--- config.mk ---
export PLATFORM = asap7
export DESIGN_NAME = data_seq_gen
export DESIGN_NICKNAME = d
export VERILOG_FILES = /design/src/rtl/data_seq_gen.sv
export SDC_FILE = /design/constraint.sdc
export NUM_CORES = 1
export LEC_CHECK = 0
export BUFFER_PORTS_ARGS = -buffer_cell BUFx2_ASAP7_75t_R
export CAP_MARGIN = 20
export CORE_MARGIN = 2
export CORE_UTILIZATION = 55
export CORNER = WC
export CTS_CLUSTER_SIZE = 25
export DETAILED_ROUTE_END_ITERATION = 8
export GPL_ROUTABILITY_DRIVEN = 0
export GPL_TIMING_DRIVEN = 0
export PLACE_DENSITY = 0.79
export RECOVER_POWER = 100
export SLEW_MARGIN = 20
export SYNTH_ARGS = -nofsm -noshare
export SYNTH_HDL_FRONTEND = slang
export SYNTH_SLANG_ARGS = --single-unit
--- constraint.sdc ---
# times in ps, capacitances in fF
create_clock -name Clock -period 700 [get_ports Clock]
set_input_delay 0 -clock Clock [delete_from_list [all_inputs] [get_ports Clock]]
set_output_delay 0 -clock Clock [all_outputs]
set_load 2 [all_outputs]
--- src/rtl/data_seq_gen.sv ---
// data_seq_gen: run sequencer and PHY emulator for the SD DATA block.
// Macro TIMEOUT_INJ_EN adds Cfg_inject_blk and PHY timeout injection.
module data_seq_gen #(
  parameter int BLK_W = 8,
  parameter int TO_W = 16,
  parameter int DATA_W = 32,
  parameter int REP_W = 4,
  parameter int NEWDATA_CYC = 4,
  parameter int PHY_LAT = 6,
  parameter int GAP_CYC = 3,
  parameter int WDOG_CYC = 256,
  parameter logic [DATA_W-1:0] SEED = DATA_W'(32'hA5A50000)
) (
  input  logic              Clock,
  input  logic              Reset,
  input  logic              Start,
  input  logic              Cfg_write_read,
  input  logic [BLK_W-1:0]  Cfg_blocks,
  input  logic              Cfg_multiple,
  input  logic              Cfg_timeout_en,
  input  logic [TO_W-1:0]   Cfg_timeout_reg,
  input  logic [REP_W-1:0]  Cfg_repeat,
`ifdef TIMEOUT_INJ_EN
  input  logic [BLK_W-1:0]  Cfg_inject_blk,
`endif
  input  logic              Send,
  input  logic              Idle,
  input  logic              Service,
  input  logic              Data_transfer_complete,
  output logic              WriteRead,
  output logic              MultipleData,
  output logic              Timeout_enable,
  output logic [BLK_W-1:0]  Blocks,
  output logic [TO_W-1:0]   Timeout_reg,
  output logic              NewData,
  output logic              Serial_ready,
  output logic              Complete,
  output logic              FIFO_ok,
  output logic              Timeout,
  output logic [DATA_W-1:0] Data_from_FIFO,
  output logic              Busy,
  output logic              Done,
  output logic              Error,
  output logic [REP_W-1:0]  Ops_done,
  output logic [BLK_W-1:0]  Blocks_done
);

  typedef enum logic [2:0] {
    S_IDLE, S_NEWDATA, S_WAIT_SEND, S_PHY_BUSY,
    S_WAIT_DONE, S_GAP, S_DONE, S_ERROR
  } state_t;

  state_t state, nxt;

  logic [31:0]       tmr;
  logic [REP_W-1:0]  rep;
  logic [DATA_W-1:0] pat;
  logic [BLK_W-1:0]  blk_inc;
  logic [REP_W-1:0]  ops_inc;
  logic              start_ok;
  logic              zero_cfg;
  logic              proto_err;
  logic              inj_hit;
  logic              phy_done;
  logic              to_fire;
  logic              wdog;
  logic              unused_svc;

  assign unused_svc = Service;

  assign blk_inc = Blocks_done + BLK_W'(1);
  assign ops_inc = Ops_done + REP_W'(1);

  assign start_ok = Start &&
    (state inside {S_IDLE, S_DONE, S_ERROR});
  assign zero_cfg = (Cfg_blocks == '0) ||
    (Cfg_repeat == '0);

  assign proto_err =
    (Data_transfer_complete &&
     (state inside {S_NEWDATA, S_WAIT_SEND,
                    S_PHY_BUSY, S_GAP})) ||
    (Idle && state == S_PHY_BUSY);

`ifdef TIMEOUT_INJ_EN
  logic [BLK_W-1:0] inj_blk;
  assign inj_hit = (state == S_PHY_BUSY) &&
    (Ops_done == '0) && (Blocks_done == inj_blk);
`else
  assign inj_hit = 1'b0;
`endif

  assign wdog = (tmr == 32'(WDOG_CYC - 1));

  assign phy_done = (state == S_PHY_BUSY) &&
    !inj_hit && !proto_err &&
    (tmr == 32'(PHY_LAT - 1));

  assign to_fire = inj_hit && !proto_err &&
    ((tmr + 32'd1) >= 32'(Timeout_reg));

  // next-state decode; protocol errors override everything
  always_comb begin
    nxt = state;
    unique case (state)
      S_IDLE, S_DONE, S_ERROR:
        if (start_ok)
          nxt = zero_cfg ? S_DONE : S_NEWDATA;
      S_NEWDATA:
        if (tmr == 32'(NEWDATA_CYC - 1))
          nxt = S_WAIT_SEND;
      S_WAIT_SEND:
        if (Send) nxt = S_PHY_BUSY;
        else if (wdog) nxt = S_ERROR;
      S_PHY_BUSY:
        if (phy_done)
          nxt = (blk_inc == Blocks) ?
            S_WAIT_DONE : S_WAIT_SEND;
        else if (to_fire)
          nxt = S_WAIT_DONE;
      S_WAIT_DONE:
        if (Data_transfer_complete)
          nxt = (ops_inc == rep) ? S_DONE : S_GAP;
        else if (wdog)
          nxt = S_ERROR;
      S_GAP:
        if (tmr == 32'(GAP_CYC - 1))
          nxt = S_NEWDATA;
      default: nxt = S_IDLE;
    endcase
    if (proto_err) nxt = S_ERROR;
  end

  // state, per-state timer, shadow config, counters, pattern
  always_ff @(posedge Clock or negedge Reset) begin
    if (!Reset) begin
      state          <= S_IDLE;
      tmr            <= '0;
      WriteRead      <= 1'b0;
      MultipleData   <= 1'b0;
      Timeout_enable <= 1'b0;
      Blocks         <= '0;
      Timeout_reg    <= '0;
      rep            <= '0;
`ifdef TIMEOUT_INJ_EN
      inj_blk        <= '0;
`endif
      Ops_done       <= '0;
      Blocks_done    <= '0;
      FIFO_ok        <= 1'b0;
      Data_from_FIFO <= '0;
      pat            <= '0;
    end else begin
      state <= nxt;
      if (nxt != state) tmr <= '0;
      else if (tmr != '1) tmr <= tmr + 32'd1;
      FIFO_ok <= (state == S_WAIT_SEND) &&
                 (nxt == S_PHY_BUSY);
      if (state == S_WAIT_SEND &&
          nxt == S_PHY_BUSY) begin
        Data_from_FIFO <= pat;
        pat            <= pat + DATA_W'(1);
      end
      if (start_ok) begin
        WriteRead      <= Cfg_write_read;
        MultipleData   <= Cfg_multiple;
        Timeout_enable <= Cfg_timeout_en;
        Blocks         <= Cfg_blocks;
        Timeout_reg    <= Cfg_timeout_reg;
        rep            <= Cfg_repeat;
`ifdef TIMEOUT_INJ_EN
        inj_blk        <= Cfg_inject_blk;
`endif
        Ops_done       <= '0;
        Blocks_done    <= '0;
        pat            <= SEED;
      end
      if (phy_done) Blocks_done <= blk_inc;
      if (state == S_WAIT_DONE &&
          Data_transfer_complete) begin
        Ops_done    <= ops_inc;
        Blocks_done <= '0;
      end
    end
  end

  assign NewData      = (state == S_NEWDATA);
  assign Serial_ready = (state == S_WAIT_SEND);
  assign Complete     = phy_done;
  assign Timeout      = to_fire;
  assign Done         = (state == S_DONE);
  assign Error        = (state == S_ERROR);
  assign Busy         = !(state inside
    {S_IDLE, S_DONE, S_ERROR});

endmodule

==> flow_metrics.py, run 1 <==
metrics = {
    "synth": {
        "synthArstFlopShare": 1.00,
        "ys_seq_elements": 143,
        "ys.flop_type": "DFFASRHQNx1",
        "syn_avg_cell_area_um2": 0.138,
        "yosysSeqAreaShare": 0.466,
        "yosys_warnings": 1,
        "ys_types": 39,
        "syn-cell-area_um2": 116,
        "synthCells": 840,
    },
    "sta": {
        "drv_slew": 120,
        "fin_crit_sh": 0.978,
        "min_period_ps": 684,
        "setup_viol": 0,
        "hold_viol_final": 0,
        "grt_setup_unrepaired": "no",
        "fmax_mhz": 1460,
        "maxSlewHeadroom": -0.291,
        "worst_slew_pin_slew_ps": 413,
        "skew_ps": 8.45,
    },
    "power_and_ir_drop": {
        "leakage_nw": 1620,
        "power_density_nw_per_um2": 5710,
        "power_mw": 0.855,
        "peakVddDrop_mv": 2.13,
    },
    "drt": {
        "wl_m3_um": 1390,
        "wl_m2_um": 890,
        "wl_um": 2720,
        "num_vias": 9471,
        "drt_iter0_drc": 312,
        "wl_m4_um": 316,
        "viasPerCell": 6.89,
        "ant_nets": 0,
        "wl_per_cell_um": 1.98,
        "drtPass1Iterations": 4,
        "drc_errors": 0,
    },
    "cells_and_area": {
        "fill_cells": 1049,
        "antenna_cells": 0,
        "post-route-util": 0.722,
        "drive_gt1_frac": 0.348,
        "area_delta_synth_final_pct": 28.7,
        "fin_nets": 1293,
        "reg_top3": "Data_from_FIFO (32), pat (32), tmr (32)",
    },
    "global_routing": {
        "gr-usage-all-layers": 0.0952,
        "overflow": 0,
        "grt_max_degree": 61,
        "top_usage_layer": "M2",
        "m3_usage": 0.201,
        "use_m2": 0.203,
        "grt_pass1_vias": 8724,
        "grt_pass1_wl_um": 4340,
        "gr-usage-m4": 0.0331,
    },
    "clocking": {
        "clock_path_buffers": 2,
        "clkTransAtPathRegs_ps": 23,
        "cts_buffers": 17,
        "h-tree-depth": 4,
        "clk_latency_ps": 125,
        "clock-sinks": 143,
        "clockRootBuffer": "BUFx4",
        "cts_tree": "built",
    },
    "min_path": {
        "hold_class": "primary input to register",
    },
    "die": {
        "die_width_um": 18.5,
        "ios": 117,
        "core_um2": 207,
        "start_util": 0.561,
        "die-area_um2": 344,
        "die_height_um": 18.5,
        "rows": 53,
    },
    "critical_path": {
        "worstPathCellList": "OR5x1 -> OR5x1 -> NOR2x1 -> AND5x1 -> AND3x1 -> OA31x2 -> BUFx3 -> AND3x1 -> OA21x2",
        "cp_max_fo": 19,
        "max_stage_delay_ps": 113,
        "required_ps": 792,
        "cp.arrival_ps": 776,
        "cp-end-kind": "register",
        "startpoint_type": "register",
        "slowest_stage": "DFFASRHQNx1",
        "critPathKind": "register to register",
    },
    "flow_run": {
        "maxCapViolCount": 0,
    },
    "placed_design": {
        "port_buffers": 113,
        "hpwl_um": 1860,
    },
    "outcome": {
        "outcome": "finished with violations",
        "failed_checks": "slew limit",
    },
}
[cell usage after synthesis, types with 14 or more instances]
cell type	n	area, um2
DFFASRHQNx1	143	54.2
INVx1	129	5.64
AND3x1	95	8.31
AO21x1	89	7.79
OR3x1	44	3.85
BUFx2	41	2.99
AOI21x1	34	3.97
OA21x2	30	3.06
AND4x1	28	2.86
OR4x1	27	2.76
NAND2x1	23	2.01
NOR2x1	22	1.92
OAI21x1	20	2.33
AND2x2	14	1.22
[cell usage in the layout (no fill, tap or decap), types with 8 or more instances in the layout]
cell         synthesis  layout
AND5x1               8       8
TIEHIx1              1     143
AND2x2              14      14
BUFx2               41     300
OA211x2              9       9
AOI21x1             34      34
BUFx10               0      20
AND4x1              28      28
NAND2x1             23      23
AND3x1              95      95
OAI21x1             20      20
XNOR2x2             12      12
OR2x2               12      12
INVx1              129     129
NOR2x1              22      21
OR5x1                8       8
XOR2x2              13      13
OA21x2              30      30
AO21x1              89      89
OR4x1               27      27
OR3x1               44      44
DFFASRHQNx1        143     143
[worst max-delay path, delay by kind of cell, from the launching register on]
family          cells  cell delay [ps]
compound gates      2               75
buf+inv             1               62
flops               1              113
simple gates        6              396
[worst paths after layout]
kind                                    from  cells past startpoint  slack, ps                end
max                                   pat[0]                      9         16            pat[19]
min                                     Send                      5          2           state[2]
max reg2reg                           pat[0]                      9         16            pat[19]
min reg2reg                Data_from_FIFO[7]                      1         83  Data_from_FIFO[7]
max in group asynchronous              Reset                      6        403            pat[20]
min in group asynchronous              Reset                      5          3            tmr[14]
[where the power goes]
group          total, mW  switching, mW  internal [mW]
Sequential         0.241         0.0244          0.216
Clock              0.186         0.0783          0.108
Combinational      0.427          0.236          0.190
Total              0.855          0.339          0.514
[routing by layer]
layer / vias to the layer above / part of all wire
M1: 3556 / -
M2: 5094 / 0.33
M3: 706 / 0.51
M4: 115 / 0.12
M5: 0 / 0.044
M6: 0 / 0
M7: - / 0
[kinds of logic after synthesis]
group | count (synthesis) | share of synthesized area
compound gates | 195 | 0.176
xor+xnor | 25 | 0.0345
buf+inv | 185 | 0.0866
flops | 143 | 0.466
other cells | 2 | 0.000753
simple gates | 290 | 0.236
[metrics by stage]
stage | TNS, ps | setup WS, ps | cells | hold slack (ps) | area (um2)
finish | 0 | 15.6 | 1374 | 1.84 | 150
global route | 0 | 0.382 | 1374 | 0.669 | 150
floorplan | 0 | 55.0 | 982 | -28.2 | 122
detailed placement | -186 | -12.4 | 1203 | 9.89 | 135
CTS | 0 | 0.254 | 1360 | 0.202 | 149
global placement | -2.21 | -0.753 | 1201 | 38.3 | 134
[area by class of cell]
cell class / count / area [um2] / share of cell area
plain buffers: 54 / 4.17 / 0.0279
clock buffers: 23 / 4.43 / 0.0296
clock inverters: 9 / 1.05 / 0.00702
inverters: 130 / 5.73 / 0.0383
multi-input cells: 510 / 51.9 / 0.347
flip-flops and latches: 143 / 54.2 / 0.362
well taps: 106 / 3.09 / 0.0207
tie cells: 144 / 6.30 / 0.0421
repair buffers: 255 / 18.7 / 0.125
[timing repair]
action,in CTS,in global routing
hold buffers,121,3
gates cloned,2,0
setup buffers,2,12
setup endpoints to repair,30,36
gates resized for setup,0,2
pin swaps,0,2
endpoints found under the hold margin,189,3
Power figures use the tool's default switching activity.
==> inputs of run 2 (changes only) <==
- clock period: 700 -> 770 ps (I/O delays scaled with it)
==> flow_metrics.py, run 2 (synthesized netlist as in run 1, its figures left out) <==
metrics = {
    "drt": {
        "wl_m3_um": 1380,
        "num_vias": 9474,
        "drt_iter0_drc": 259,
        "ant_nets": 0,
        "viasPerCell": 6.97,
        "wl_per_cell_um": 1.99,
        "wl_m4_um": 318,
        "drc_errors": 0,
        "drtPass1Iterations": 4,
        "wl_m2_um": 889,
        "wl_um": 2700,
    },
    "sta": {
        "fmax_mhz": 1350,
        "drv_slew": 120,
        "finalSetupTns_ps": 0,
        "grt_setup_unrepaired": "no",
        "skew_ps": 8.55,
        "maxSlewHeadroom": -0.291,
        "whs_ps": 1.23,
        "fin_crit_sh": 0.959,
        "min_period_ps": 738,
        "worst_slew_pin_slew_ps": 413,
        "setup_viol": 0,
        "final.setup.worst_slack_ps": 31.6,
        "hold_viol_final": 0,
    },
    "power_and_ir_drop": {
        "peakVddDrop_mv": 1.87,
        "leakage_nw": 1590,
        "power_mw": 0.765,
        "power_density_nw_per_um2": 5160,
    },
    "global_routing": {
        "gr-usage-all-layers": 0.0946,
        "overflow": 0,
        "grt_pass1_vias": 8708,
        "grt_pass1_wl_um": 4320,
        "grt_max_degree": 61,
    },
    "clocking": {
        "cts_buffers": 17,
        "clk_latency_ps": 126,
        "post_cts.repair.setup_buffers": 0,
        "cts_resized": 0,
        "clock_path_buffers": 2,
        "hold_buffers": 121,
        "clockRootBuffer": "BUFx4",
        "h-tree-depth": 4,
        "clkTransAtPathRegs_ps": 23,
        "clock-sinks": 143,
        "cts_tree": "built",
    },
    "die": {
        "core_um2": 207,
        "rows": 53,
        "die_height_um": 18.5,
        "start_util": 0.561,
        "ios": 117,
        "die-area_um2": 344,
        "die_width_um": 18.5,
    },
    "cells_and_area": {
        "antenna_cells": 0,
        "fill_cells": 1051,
        "fin_area_um2": 148,
        "final_common_cell": "BUFx2",
        "drive_gt1_frac": 0.339,
        "area_delta_synth_final_pct": 27.6,
        "post-route-util": 0.716,
        "final_cells": 1359,
        "final_cell_mix": "BUFx2, DFFASRHQNx1, TIEHIx1, INVx1, AND3x1",
        "reg_top3": "Data_from_FIFO (32), pat (32), tmr (32)",
        "fin_nets": 1278,
    },
    "critical_path": {
        "r2r_slack_ps": 32,
        "startpoint_type": "register",
        "cp-end-kind": "register",
        "cp.arrival_ps": 829,
        "required_ps": 860,
        "reg2reg_from": "pat[0]",
        "critPathKind": "register to register",
        "cp_max_fo": 10,
        "critPathLaunch": "pat[0]",
    },
    "flow_run": {
        "maxCapViolCount": 0,
    },
    "outcome": {
        "outcome": "finished with violations",
        "failed_checks": "slew limit",
    },
    "placed_design": {
        "place_ws_ps": 57.6,
        "hpwl_um": 1860,
        "placed_area_um2": 135,
        "placedCellCount": 1203,
        "port_buffers": 113,
    },
    "min_path": {
        "min_from": "Send",
        "hold_class": "primary input to register",
    },
}
## run 2: changes by cell type in the layout (fill, tap and decap cells not counted), sizes merged
cell  change
BUF      -15
## run 2: critical path, cell delays in order, from the launching register on
cell	delay, ps
DFFASRHQNx1	122
OR5x1	98
OR5x1	100
NOR2x1	38
AND5x1	76
AND3x1	40
OA31x2	43
BUFx2	50
BUFx2	75
AOI21x1	33
OAI21x1	24
## run 2: cell type report
cell class	instances	area, um2	area share
sequential	143	54.2	0.366
timing repair buffer	239	17.5	0.118
tie	144	6.30	0.0425
tap	106	3.09	0.0208
inverter	130	5.73	0.0386
multi-input combinational	510	51.8	0.350
buffer	55	4.18	0.0282
clock inverter	9	1.05	0.00708
clock buffer	23	4.43	0.0299
## run 2: worst paths after layout
check / end / cells past startpoint
worst min-delay path: state[2] / 5
worst max register to register: pat[29] / 10
min in group asynchronous: tmr[14] / 5
worst min register to register: Data_from_FIFO[7] / 1
worst max-delay path: pat[29] / 10
max in group asynchronous: pat[20] / 6
## run 2: metal layers
layer | vias to the layer above | share of wire | GRT usage
M5 | 0 | 0.044 | 0.0273
M1 | 3526 | - | -
M2 | 5115 | 0.33 | 0.201
M4 | 115 | 0.12 | 0.0328
M3 | 718 | 0.51 | 0.199
M6 | 0 | 0 | 0
M7 | - | 0 | 0
## run 2: where the power goes
part	internal, mW	switching [mW]
sequential	0.197	0.0225
clock	0.0980	0.0714
combinational	0.165	0.210
==> inputs of run 3 (changes only) <==
- CORE_MARGIN: 2 -> 1
==> flow_metrics.py, run 3 (synthesized netlist as in run 1, its figures left out) <==
metrics = {
    "placed_design": {
        "hpwl_um": 1770,
        "placed_area_um2": 135,
        "place_ws_ps": 58.2,
        "placedCellCount": 1203,
        "port_buffers": 113,
    },
    "critical_path": {
        "slowest_stage": "DFFASRHQNx1",
        "cp-end-kind": "register",
        "critPathKind": "register to register",
        "startpoint_type": "register",
        "cp_max_fo": 10,
        "worstPathCellList": "OR5x1 -> OR5x1 -> NOR2x1 -> AND5x1 -> AND3x1 -> OA31x2 -> BUFx2 -> BUFx2 -> AOI21x1 -> OAI21x1",
        "required_ps": 861,
        "r2r_slack_ps": 38,
        "max_stage_delay_ps": 124,
        "cp.arrival_ps": 823,
    },
    "global_routing": {
        "overflow": 0,
        "grt_pass1_vias": 8469,
        "grt_pass1_wl_um": 4120,
        "grt_max_degree": 58,
        "gr-usage-all-layers": 0.114,
    },
    "cells_and_area": {
        "post-route-util": 0.717,
        "fin_nets": 1282,
        "reg_top3": "Data_from_FIFO (32), pat (32), tmr (32)",
        "multi_input_area_um2": 51.8,
        "antenna_cells": 0,
        "drive_gt1_frac": 0.341,
        "fin_area_um2": 148,
        "final_cell_mix": "BUFx2, DFFASRHQNx1, TIEHIx1, INVx1, AND3x1",
        "fill_cells": 1053,
        "seq_area_um2": 54.2,
        "final_common_cell": "BUFx2",
        "area_delta_synth_final_pct": 27.8,
        "final_cells": 1363,
    },
    "power_and_ir_drop": {
        "power_density_nw_per_um2": 5140,
        "peakVddDrop_mv": 1.90,
        "power_mw": 0.764,
        "leakage_nw": 1600,
    },
    "drt": {
        "wl_m3_um": 1350,
        "drc_errors": 0,
        "drtPass1Iterations": 4,
        "ant_nets": 0,
        "viasPerCell": 6.97,
        "wl_um": 2590,
        "drt_iter0_drc": 194,
        "wl_per_cell_um": 1.90,
        "wl_m2_um": 878,
        "num_vias": 9494,
        "wl_m4_um": 282,
    },
    "die": {
        "ios": 117,
        "core_um2": 207,
        "start_util": 0.561,
        "die-area_um2": 273,
        "die_width_um": 16.5,
        "die_height_um": 16.5,
        "rows": 53,
    },
    "clocking": {
        "clkTransAtPathRegs_ps": 23,
        "clock-sinks": 143,
        "h-tree-depth": 4,
        "cts_tree": "built",
        "clk_latency_ps": 126,
        "cts_buffers": 17,
        "clockRootBuffer": "BUFx4",
        "clock_path_buffers": 2,
    },
    "min_path": {
        "hold_class": "primary input to register",
    },
    "sta": {
        "drv_slew": 108,
        "final.setup.worst_slack_ps": 37.5,
        "maxSlewHeadroom": -0.242,
        "fmax_mhz": 1370,
        "min_period_ps": 732,
        "skew_ps": 8.67,
        "hold_viol_final": 0,
        "finalSetupTns_ps": 0,
        "setup_viol": 0,
        "grt_setup_unrepaired": "no",
        "whs_ps": 2.46,
        "fin_crit_sh": 0.951,
        "worst_slew_pin_slew_ps": 397,
    },
    "outcome": {
        "failed_checks": "slew limit",
        "outcome": "finished with violations",
    },
    "flow_run": {
        "maxCapViolCount": 0,
    },
}
[run 3: final cells by class]
| type | instances | share of cell area |
|---|---|---|
| well taps | 106 | 0.0208 |
| flip-flops and latches | 143 | 0.365 |
| inverters | 130 | 0.0386 |
| clock inverters | 9 | 0.00570 |
| multi-input cells | 510 | 0.349 |
| plain buffers | 55 | 0.0282 |
| repair buffers | 243 | 0.120 |
| clock buffers | 23 | 0.0305 |
| tie cells | 144 | 0.0424 |
[run 3: power by group]
part | total, mW | leakage [nW] | internal (mW) | switching (mW)
Sequential | 0.219 | 311 | 0.196 | 0.0223
Combinational | 0.372 | 1180 | 0.163 | 0.208
Clock | 0.172 | 107 | 0.100 | 0.0719
Total | 0.764 | 1600 | 0.459 | 0.303
[run 3: worst paths after layout]
path                                       to               start  cells past startpoint
max in group asynchronous             pat[28]               Reset                      8
setup / recovery                      pat[29]              pat[0]                     10
hold / removal                 Blocks_done[0]                Idle                      6
setup reg to reg                      pat[29]              pat[0]                     10
min in group asynchronous             tmr[21]               Reset                      7
hold reg to reg            Data_from_FIFO[30]  Data_from_FIFO[30]                      1
[run 3: repair_timing]
action	CTS	global route
setup buffers	0	0
hold endpoints to repair	187	10
hold buffers	118	10
[run 3: worst max-delay path, delay by kind of cell (launching register included)]
| family | cells | cell delay, ps |
|---|---|---|
| buf+inv | 2 | 124 |
| simple gates | 5 | 347 |
| flops | 1 | 124 |
| compound gates | 3 | 98 |
[run 3: metal layers]
metal,track usage,part of all wire,vias to the layer above
M7,0,0,-
M4,0.0295,0.11,99
M1,-,-,3534
M2,0.260,0.34,5200
M6,0,0,0
M5,0.0307,0.031,2
M3,0.238,0.52,659
